$ cat src/rtl/instruction_fetch_unit.sv
// Fetch stage: pulses the counter, reads instruction memory, holds the returned
// word for the decoder over valid/ready, with branch flush and a sticky timeout error.
module instruction_fetch_unit #(
  parameter int TIMEOUT_CYCLES = 15
) (
  input  logic        FU_clk,
  input  logic        FU_rst,
  input  logic        FU_run,
  input  logic        FU_flush,
  input  logic [7:0]  FU_pc_in,
  output logic        FU_pc_rd_en,
  output logic [7:0]  FU_mem_addr,
  output logic        FU_mem_rd_en,
  input  logic [15:0] FU_mem_data,
  input  logic        FU_mem_ack,
  output logic [15:0] FU_ir_out,
  output logic [3:0]  FU_opcode,
  output logic [3:0]  FU_reg_sel,
  output logic [7:0]  FU_imm,
  output logic        FU_valid,
  input  logic        FU_ready,
  output logic        FU_busy,
  output logic        FU_err
);

  typedef enum logic [2:0] {
    IDLE  = 3'd0,
    PC_RD = 3'd1,
    ADDR  = 3'd2,
    WAIT  = 3'd3,
    HOLD  = 3'd4
  } state_t;

  localparam logic [7:0] TMO_LAST = 8'(TIMEOUT_CYCLES - 1);

  state_t      r_state;
  logic [7:0]  r_mem_addr;
  logic [15:0] r_ir;
  logic [7:0]  r_tmo;
  logic        r_err;

  always_ff @(posedge FU_clk) begin
    if (FU_rst) begin
      r_state    <= IDLE;
      r_mem_addr <= 8'h00;
      r_ir       <= 16'h0000;
      r_tmo      <= 8'h00;
      r_err      <= 1'b0;
    end else if (FU_flush && r_state != IDLE) begin
      // Taken branch: drop whatever is in flight; the held word stays but loses valid.
      r_state <= FU_run ? PC_RD : IDLE;
    end else begin
      case (r_state)
        IDLE: begin
          if (FU_run && !r_err) r_state <= PC_RD;
        end
        PC_RD: r_state <= ADDR;
        ADDR: begin
          r_mem_addr <= FU_pc_in;
          r_tmo      <= 8'h00;
          r_state    <= WAIT;
        end
        WAIT: begin
          if (FU_mem_ack) begin
            r_ir    <= FU_mem_data;
            r_state <= HOLD;
          end else if (r_tmo == TMO_LAST) begin
            r_err   <= 1'b1;
            r_state <= IDLE;
          end else begin
            r_tmo <= r_tmo + 8'd1;
          end
        end
        HOLD: begin
          if (FU_ready) r_state <= FU_run ? PC_RD : IDLE;
        end
        default: r_state <= IDLE;
      endcase
    end
  end

  assign FU_pc_rd_en  = (r_state == PC_RD);
  assign FU_mem_rd_en = (r_state == WAIT);
  assign FU_valid     = (r_state == HOLD);
  assign FU_busy      = (r_state != IDLE);
  assign FU_err       = r_err;
  assign FU_mem_addr  = r_mem_addr;
  assign FU_ir_out    = r_ir;
  assign FU_opcode    = r_ir[15:12];
  assign FU_reg_sel   = r_ir[11:8];
  assign FU_imm       = r_ir[7:0];

endmodule

$ cat config.mk
export PLATFORM = ihp-sg13g2
export DESIGN_NAME = instruction_fetch_unit
export DESIGN_NICKNAME = d
export VERILOG_FILES = /design/src/rtl/instruction_fetch_unit.sv
export SDC_FILE = /design/constraint.sdc
export NUM_CORES = 1
export LEC_CHECK = 0
export BUFFER_PORTS_ARGS = -buffer_cell sg13g2_buf_2
export CORE_ASPECT_RATIO = 1.25
export CORE_MARGIN = 25
export CORE_UTILIZATION = 50
export CTS_CLUSTER_SIZE = 7
export DETAILED_ROUTE_END_ITERATION = 8
export HOLD_SLACK_MARGIN = 0.12
export MAX_ROUTING_LAYER = Metal4
export PLACE_DENSITY = 0.93
export SLEW_MARGIN = 15
export SYNTH_ARGS = -nofsm -noshare
export SYNTH_HDL_FRONTEND = slang
export SYNTH_SLANG_ARGS = --single-unit
export TNS_END_PERCENT = 1
$ cat constraint.sdc
create_clock -name FU_clk -period 1.4 [get_ports FU_clk]
set_input_delay 0.07 -clock FU_clk [delete_from_list [all_inputs] [get_ports FU_clk]]
set_output_delay 0.07 -clock FU_clk [all_outputs]
set_load 0.02 [all_outputs]
==> flow_summary.json, run 1 <==
{
  "status": "completed",
  "core_area_um2": 6176,
  "avgSynthCellArea_um2": 15.63,
  "fmax_ghz": 0.7812,
  "yosys_register_bits": 36,
  "leakagePower_nw": 132.4,
  "mostFrequentLayoutCells": "74 x buf_2, 54 x nand2_1, 36 x dfrbpq_1, 36 x tiehi, 35 x a21oi_1",
  "pre_cts_ws_ns": 0.2289,
  "crit_arrival_ns": 1.38,
  "drv_fanout": 0,
  "slew-limit-headroom": 0.8763,
  "cts_sinks": 36,
  "drtIter0Drc": 142,
  "post_route_cells_drive_above_1_share": 0.2647,
  "fill_cells": 257,
  "hold_path_class": "in2reg",
  "ys_types": 28,
  "skew_ns": 0.009899,
  "taps": 0,
  "powerDensity_nw_per_um2": 450.4,
  "crit_path_start_kind": "flip-flop",
  "ys_warn_count": 1,
  "wl_um": 9409,
  "cts_buffer_depth": 2,
  "drt-metal2-wl_um": 5077,
  "io_buffers": 74,
  "grt_remaining_overflow": 0,
  "setup_ws_ns": 0.1199,
  "grt_usage": 0.1072,
  "critPathRequiredTime_ns": 1.50,
  "setup_tns_ns": 0,
  "clockPowerShare": 0.247,
  "via_count": 1913,
  "synth_area_um2": 3204,
  "rows": 23,
  "grt_antenna_before_repair": 0,
  "crit_chain": "nor2b_2 > and2_2 > nand2_1 > a21oi_1 > dlygate4sd3_1",
  "cts_buffers": 9,
  "vias_per_cell": 5.626,
  "clk_latency_ns": 0.23,
  "synth_top_area_frac": 0.5504,
  "switching_share": 0.1683,
  "critPathKind": "reg2reg",
  "avgRoutedWirePerCell_um": 27.67,
  "sequentialPowerShare": 0.677,
  "start_util": 0.5188,
  "ant_nets": 0,
  "p_sw_mw": 0.3492,
  "fin_crit_ns": 1.280,
  "peakVddDrop_mv": 10.07,
  "drc": 0,
  "cts_tree": "built",
  "die_w_um": 121.6,
  "comb_power_share": 0.075,
  "yosys.area.top_type": "dfrbpq_1",
  "postPlaceCellArea_um2": 4008,
  "grt_pass1_wl_um": 13850,
  "slowest_delay_ns": 0.38,
  "syn2layout_area_growth_pct": 43.77,
  "cp_max_fo": 8,
  "wl_metal3_um": 3363,
  "wl_metal4_um": 968,
  "seq_area_frac_synth": 0.5504,
  "critPathSlowestCell": "dlygate4sd3_1",
  "setup_viol": 0,
  "fin_area_um2": 4607,
  "cp_num_buf_inv": 1,
  "drt_first_pass_iters": 4,
  "hold_viol": 0,
  "top_layer": "Metal4",
  "tightest_slew_ns": 0.3103,
  "endpoint_kind": "flip-flop",
  "crit_family": "simple AND/OR/NAND/NOR gates",
  "syn_inst": 205,
  "grt_max_degree": 9,
  "gp_congestion": 0.6603,
  "cts_setup_buffers": 0,
  "synth_area_leaders": "dfrbpq_1 55%, nand2_1 12%, a21oi_1 9.9%",
  "cap_violations": 0,
  "slew_viol_final": 0,
  "intPower_mw": 1.726,
  "die_h_um": 139.5,
  "die_area_um2": 16960,
  "finalCritPeriodShare": 0.9143,
  "cts_root_buf": "buf_4",
  "cts.clk_slew.worst_paths_ns": 0.05,
  "layout_commonest_cell": "buf_2",
  "diodes": 0,
  "cts_max_level": 3,
  "num_io_pins": 75,
  "rsz0062_at_grt": "no",
  "dp_hpwl_um": 6181,
  "nNetsFinal": 368,
  "grt_pass1_vias": 1818
}
==> area by class of cell <==
cell class                 count  area, µm²  share of cell area
clock inverter                 4      21.77            0.004726
clock buffer                   9      130.6             0.02836
sequential                    36       1764              0.3828
multi-input combinational    134       1187              0.2576
tie                           36      261.3             0.05672
inverter                       8      43.55            0.009453
timing repair buffer         113       1199              0.2603
==> worst reg2reg max path, stage by stage (launching register included) <==
cell and delay (ns):
dfrbpq_1 0.24, nor2b_2 0.18, and2_2 0.20, nand2_1 0.08
a21oi_1 0.07, dlygate4sd3_1 0.38
==> state kept, by name (all words and copies together), names as in the netlist <==
signal / cells
r_tmo: 8
FU_ir_out: 16
r_state: 3
FU_err: 1
FU_mem_addr: 8
==> cell families (layout without fill, tap and decap cells) <==
kind of cell,count (synthesis),in the layout,share of synthesized area
AOI/OAI and AO/OA,46,46,0.1336
xor gates and xnor gates,1,1,0.004530
buffers and inverters,34,134,0.07871
DFF,36,36,0.5504
other,1,36,0.002265
and+or+nand+nor,87,87,0.2305
==> worst paths after layout <==
path | endpoint | startpoint | cells past startpoint | slack, ns
worst max register to register | FU_mem_addr[0] | r_state[1] | 5 | 0.12
worst min register to register | FU_mem_addr[4] | FU_mem_addr[4] | 2 | 0.30
worst min-delay path | r_state[0] | FU_flush | 3 | 0.16
worst max-delay path | FU_mem_addr[0] | r_state[1] | 5 | 0.12
==> metrics by stage <==
step           std cells  hold slack (ns)  utilization  power, mW
2_1_floorplan        240           0.1758            -      1.474
3_3_place_gp         300           0.2233       0.6489      1.521
3_5_place_dp         300           0.2324       0.6489      1.525
4_1_cts              340           0.1316       0.7450      2.050
5_1_grt              340           0.1505       0.7459      2.137
6_report             340           0.1589       0.7459      2.075
==> synth_stat cells <==
cell type	count
buf_1	21
or3_1	3
tiehi	1
nor4_1	1
nor2b_1	4
buf_2	3
or4_1	1
and3_1	1
a21o_1	1
nor2_1	4
nand4_1	4
a221oi_1	1
a21oi_1	35
and4_1	1
nand2b_1	2
buf_4	2
o21ai_1	8
inv_1	8
a22oi_1	1
nand3_1	2
or2_1	2
or3_2	3
dfrbpq_1	36
nor2_2	1
xnor2_1	1
nand2_2	1
nand2_1	54
and2_1	3
==> routing by layer <==
layer	GRT usage	up-vias
Metal5	-	-
Metal4	0.0005429	0
Metal3	0.09403	110
Metal2	0.2302	876
Metal1	-	927
==> power by group through the flow <==
stage | Sequential [mW] | Clock, mW | Combinational, mW
detailed placement | 1.42 | 0 | 0.102
floorplan | 1.42 | 0 | 0.0497
global placement | 1.42 | 0 | 0.0986
global route | 1.41 | 0.563 | 0.169
CTS | 1.41 | 0.496 | 0.148
finish | 1.41 | 0.513 | 0.156
==> timing repair <==
item / 4_1_cts / 5_1_grt
resized for setup: 0 / 2
hold buffers: 27 / 0
endpoints found under the hold margin: 27 / 0
endpoints found under the setup margin: 0 / 1
Note: power is estimated with default switching activity, not from simulation.
==> run 2, diff against run 1 <==
--- a/config.mk
+++ b/config.mk
@@ -6,8 +6,10 @@
 export NUM_CORES = 1
 export LEC_CHECK = 0
+export ABC_AREA = 1
 export BUFFER_PORTS_ARGS = -buffer_cell sg13g2_buf_2
 export CORE_ASPECT_RATIO = 1.25
 export CORE_MARGIN = 25
 export CORE_UTILIZATION = 50
+export CTS_BUF_LIST = sg13g2_buf_2
 export CTS_CLUSTER_SIZE = 7
 export DETAILED_ROUTE_END_ITERATION = 8
==> constraint.sdc (replaced) <==
create_clock -name FU_clk -period 1.4 [get_ports FU_clk]
set_input_delay 0.14 -clock FU_clk [delete_from_list [all_inputs] [get_ports FU_clk]]
set_output_delay 0.14 -clock FU_clk [all_outputs]
set_load 0.02 [all_outputs]
==> run 2 against run 1 <==
Effect of this change: combinational power up 15%; routed wire length up 1.3%; critical path type unchanged; worst setup slack better by 0.066 ns; sequential share of layout area up 0.26 points; via count up 2.0%; maximum frequency up 5.5%; power down 5.3%; largest cell class unchanged; global-route usage up 0.067 points; first-iteration DRC count up 24%; cell area down 0.67%; clock power down 26%; clock skew about the same.
==> flow_summary.json, run 2 <==
{
  "slew_viol_final": 0,
  "grt_max_degree": 9,
  "postPlaceCellArea_um2": 4041,
  "die_h_um": 139.4,
  "drtIter0Drc": 176,
  "powerDensity_nw_per_um2": 429.2,
  "synth_top_area_frac": 0.5513,
  "fin_area_um2": 4576,
  "gp_congestion": 0.6790,
  "syn_inst": 213,
  "synth.top_cells.by_count": "37 x inv_1, 36 x dfrbpq_1, 33 x a21oi_1",
  "pre_cts_ws_ns": 0.2133,
  "grt_usage": 0.1078,
  "cap_violations": 0,
  "slowest_delay_ns": 0.23,
  "yosysMostFrequentCell": "inv_1",
  "start_util": 0.5179,
  "peakVddDrop_mv": 5.489,
  "cts_buffer_depth": 2,
  "setup_tns_ns": 0,
  "seq_area_frac_synth": 0.5513,
  "hold_viol": 0,
  "fin_util": 0.7409,
  "synth_area_um2": 3199,
  "taps": 0,
  "clk_latency_ns": 0.24,
  "rsz0062_at_grt": "no",
  "intPower_mw": 1.622,
  "grt_antenna_before_repair": 0,
  "yosys.area_share.simple": 0.1452,
  "post_route_cells_drive_above_1_share": 0.2627,
  "die_w_um": 121.5,
  "syn2layout_area_growth_pct": 43.05,
  "sequentialPowerShare": 0.716,
  "mostFrequentLayoutCells": "83 x buf_2, 41 x inv_1, 36 x dfrbpq_1, 36 x tiehi, 33 x a21oi_1",
  "core_area_um2": 6176,
  "num_io_pins": 75,
  "ant_nets": 0,
  "setup_ws_ns": 0.1861,
  "ys_types": 20,
  "synthFlopType": "dfrbpq_1",
  "fill_cells": 233,
  "synth_area_leaders": "dfrbpq_1 55%, a21oi_1 9.4%, o21ai_1 7.7%",
  "skew_ns": 0.009902,
  "avgRoutedWirePerCell_um": 26.94,
  "ctsResizeCount": 0,
  "drt-metal2-wl_um": 4870,
  "comb_power_share": 0.091,
  "grt_pass1_vias": 1945,
  "fin_crit_ns": 1.214,
  "cts_buffers": 9,
  "ys_warn_count": 1,
  "cts.clk_slew.worst_paths_ns": 0.06,
  "critPathKind": "reg2reg",
  "finalCritPeriodShare": 0.8671,
  "synth_compound_area_frac": 0.1702,
  "vias_per_cell": 5.511,
  "cts_sinks": 36,
  "critPathRequiredTime_ns": 1.52,
  "diodes": 0,
  "cp_max_fo": 8,
  "largest_reg_flops": 16,
  "hold-worst-slack_ns": 0.1472,
  "clockPowerShare": 0.193,
  "avgSynthCellArea_um2": 15.02,
  "drt_first_pass_iters": 4,
  "reg2reg_slack_ns": 0.19,
  "fmax_ghz": 0.8238,
  "drv_fanout": 0,
  "nNetsFinal": 382,
  "wl_um": 9535,
  "cts_root_buf": "buf_2",
  "rows": 23,
  "p_sw_mw": 0.3419,
  "io_buffers": 74,
  "fin_total_pwr_mw": 1.964,
  "grt_pass1_wl_um": 14060,
  "endpoint_kind": "flip-flop",
  "setup_viol": 0,
  "crit_path_start_kind": "flip-flop",
  "tightest_slew_ns": 0.2122,
  "crit_arrival_ns": 1.33,
  "switching_share": 0.1741,
  "status": "completed",
  "final_cells": 354,
  "hold_path_class": "in2reg",
  "via_count": 1951,
  "muxShareOfSynthArea": 0,
  "die_area_um2": 16950,
  "slew-limit-headroom": 0.9154,
  "crit_chain": "inv_4 > nand3_1 > inv_2 > nand3_1 > buf_1 > buf_1 > o21ai_1 > a21oi_1",
  "grt_remaining_overflow": 0,
  "synth_comb_area_leader": "compound AO/OA/AOI/OAI gates",
  "dp_hpwl_um": 6165,
  "yosys.area.top_type": "dfrbpq_1",
  "wl_metal3_um": 3808,
  "critPathSlowestCell": "dfrbpq_1",
  "layout_commonest_cell": "buf_2",
  "wl_metal4_um": 857,
  "synthXorXnorAreaFrac": 0,
  "leakagePower_nw": 139.9,
  "dp.cells": 314,
  "cts_tree": "built",
  "drc": 0,
  "cts_max_level": 3,
  "yosys_register_bits": 36
}
## run 2: cell types whose count changed in the layout (fill, tap and decap cells not counted), sizes merged, moves of 2 or more
cell / previous run / this run
o21ai: 8 / 27
inv: 12 / 44
a21oi: 35 / 33
nand2: 55 / 12
nor3: 0 / 13
or2: 2 / 0
nand3: 2 / 4
nand4: 4 / 1
or3: 6 / 0
and2: 3 / 0
buf: 95 / 99
nor2: 5 / 18
## run 2: final cells by class
class	count	area (µm²)	share of cell area
clock inverters	4	21.77	0.004758
inverters	40	226.8	0.04956
tie cells	36	261.3	0.05710
repair buffers	116	1212	0.2649
multi-input cells	113	1009	0.2205
flip-flops and latches	36	1764	0.3854
clock buffers	9	81.65	0.01784
## run 2: worst max-delay path, delay by kind of cell, from the launching register on
family | cells | cell delay, ns
AO/OA/AOI/OAI | 2 | 0.19
buffers and inverters | 4 | 0.43
flip-flops | 1 | 0.23
AND/OR/NAND/NOR | 2 | 0.23
## run 2: final timing paths
check	startpoint	end	cells past startpoint
worst min register to register	FU_mem_addr[2]	FU_mem_addr[2]	2
worst max register to register	r_state[2]	FU_ir_out[8]	8
worst max-delay path	r_state[2]	FU_ir_out[8]	8
worst min-delay path	FU_mem_ack	FU_err	4
## run 2: repair_timing
item                                   4_1_cts  5_1_grt
hold buffers                                26        0
setup endpoints to repair                    0        1
endpoints found under the hold margin       29        0
setup buffers                                0        1
## run 2: per-layer routing
metal	vias to the layer above	global-route usage	share of wire
Metal1	937	-	-
Metal2	888	0.2096	0.51
Metal3	126	0.1081	0.40
Metal4	0	0.005700	0.090
Metal5	-	-	0
## run 2: logic make-up (layout without fill, tap and decap cells)
family                 count (synthesis)  after routing
DFF                                   36             36
and+or+nand+nor                       53             53
AOI/OAI and AO/OA                     60             60
other                                  1             36
buffers and inverters                 63            169
## run 2: power by group through the flow
stage	Combinational (mW)	Clock (mW)	Sequential, mW
CTS	0.169	0.371	1.41
floorplan	0.0589	0	1.44
global placement	0.119	0	1.43
global route	0.195	0.430	1.40
detailed placement	0.123	0	1.43
finish	0.179	0.378	1.41
==> run 3, diff against run 2 <==
==> constraint.sdc (replaced) <==
create_clock -name FU_clk -period 1.4 [get_ports FU_clk]
set_input_delay 0 -clock FU_clk [delete_from_list [all_inputs] [get_ports FU_clk]]
set_output_delay 0 -clock FU_clk [all_outputs]
set_load 0.02 [all_outputs]
==> run 3 against run 2 <==
Effect of this change: hold slack better by 0.15 ns; critical path type unchanged; largest power group unchanged; final cell count up 1.4%; register-to-register slack worse by 0.13 ns; clock-buffer cell count unchanged.
==> flow_summary.json, run 3 (same netlist as run 2, synthesis figures left out) <==
{
  "status": "completed",
  "crit_chain": "inv_4 > nand3_1 > buf_1 > nor3_1 > dlygate4sd3_1 > nand2_1 > a21oi_1",
  "setup_viol": 0,
  "cp_max_fo": 4,
  "finalCritPeriodShare": 0.9624,
  "nNetsFinal": 387,
  "fin_area_um2": 4663,
  "crit_path_start_kind": "flip-flop",
  "crit_arrival_ns": 1.47,
  "tightest_slew_ns": 0.2253,
  "cap_violations": 0,
  "endpoint_kind": "flip-flop",
  "gp_congestion": 0.6787,
  "peakVddDrop_mv": 2.372,
  "drt_first_pass_iters": 4,
  "drc": 0,
  "grt_usage": 0.1142,
  "taps": 0,
  "fin_crit_ns": 1.347,
  "layout_commonest_cell": "buf_2",
  "wl_um": 10390,
  "dp_hpwl_um": 6162,
  "slowest_delay_ns": 0.41,
  "die_w_um": 121.5,
  "clk_latency_ns": 0.25,
  "via_count": 2017,
  "critPathSlowestCell": "dlygate4sd3_1",
  "hold_viol": 0,
  "cts_sinks": 36,
  "drtIter0Drc": 206,
  "top_layer": "Metal4",
  "postPlaceCellArea_um2": 4035,
  "setup_tns_ns": 0,
  "mostFrequentLayoutCells": "86 x buf_2, 41 x inv_1, 36 x dfrbpq_1, 36 x tiehi, 33 x a21oi_1",
  "cts_buffer_depth": 2,
  "io_buffers": 74,
  "vias_per_cell": 5.618,
  "grt_pass1_wl_um": 14880,
  "diodes": 0,
  "wl_metal3_um": 4024,
  "cts_buffers": 9,
  "syn2layout_area_growth_pct": 45.77,
  "cts_max_level": 3,
  "grt_max_degree": 9,
  "start_util": 0.5179,
  "cts_root_buf": "buf_2",
  "slew-limit-headroom": 0.9102,
  "cts.clk_slew.worst_paths_ns": 0.06,
  "rsz0062_at_grt": "yes",
  "setup_ws_ns": 0.05266,
  "num_io_pins": 75,
  "rows": 23,
  "leakagePower_nw": 136.2,
  "largest_reg_flops": 16,
  "powerDensity_nw_per_um2": 425.8,
  "grt_remaining_overflow": 0,
  "hold_path_class": "reg2reg",
  "critPathKind": "reg2reg",
  "die_h_um": 139.4,
  "skew_ns": 0.01175,
  "critPathRequiredTime_ns": 1.52,
  "wl_metal4_um": 1243,
  "grt_pass1_vias": 1912,
  "drt-metal2-wl_um": 5123,
  "post_route_cells_drive_above_1_share": 0.2674,
  "cts_tree": "built",
  "slew_viol_final": 0,
  "grt_antenna_before_repair": 0,
  "fmax_ghz": 0.7422,
  "core_area_um2": 6176,
  "avgRoutedWirePerCell_um": 28.94,
  "pre_cts_ws_ns": 0.2357,
  "ant_nets": 0,
  "die_area_um2": 16950,
  "fill_cells": 235,
  "drv_fanout": 0
}
[run 3: cell types whose count changed in the layout (fill, tap and decap cells not counted)]
cell / delta
dlygate4sd3_1: +5
buf_1: -3
buf_2: +3
[run 3: final timing paths]
check	start	end	slack [ns]	cells past startpoint
hold / removal	FU_mem_addr[4]	FU_mem_addr[4]	0.30	2
hold reg to reg	FU_mem_addr[4]	FU_mem_addr[4]	0.30	2
setup reg to reg	r_state[2]	FU_err	0.05	7
setup / recovery	r_state[2]	FU_err	0.05	7
[run 3: stage by stage]
step           total power, mW    util  cells  hold WS (ns)
6_report                 1.986  0.7550    359        0.2967
5_1_grt                  2.050  0.7550    359        0.2848
4_1_cts                  1.959  0.7521    357        0.2828
3_5_place_dp             1.554  0.6533    313        0.1880
3_3_place_gp             1.549  0.6533    313        0.1797
2_1_floorplan            1.494       -    248       0.05272
[run 3: layout make-up]
class	instances	area, µm²	area share
clock inverter	4	21.77	0.004669
clock buffer	9	81.65	0.01751
timing repair buffer	121	1299	0.2786
inverter	40	226.8	0.04864
multi-input combinational	113	1009	0.2163
tie	36	261.3	0.05603
sequential	36	1764	0.3782
[run 3: power breakdown]
group | internal (mW) | total (mW) | switching [mW]
clock network | 0.136 | 0.393 | 0.257
registers | 1.40 | 1.41 | 0.00828
logic | 0.0926 | 0.187 | 0.0942
total | 1.63 | 1.99 | 0.360
[run 3: worst max-delay path: cells and delay by family, from the launching register on]
kind / cells / cell delay [ns]
buffers and inverters: 3 / 0.57
and+or+nand+nor: 3 / 0.34
DFF: 1 / 0.24
AOI/OAI and AO/OA: 1 / 0.08
[run 3: timing repair]
| action | in CTS | in global routing |
|---|---|---|
| resized for setup | 0 | 2 |
| endpoints found under the hold margin | 35 | 0 |
| hold buffers | 31 | 0 |
| setup endpoints to repair | 0 | 8 |
| setup buffers | 0 | 2 |
[run 3: layer usage]
| layer | up-vias | global-route usage |
|---|---|---|
| Metal1 | 945 | - |
| Metal2 | 931 | 0.2280 |
| Metal3 | 141 | 0.1064 |
| Metal4 | 0 | 0.01004 |
| Metal5 | - | - |
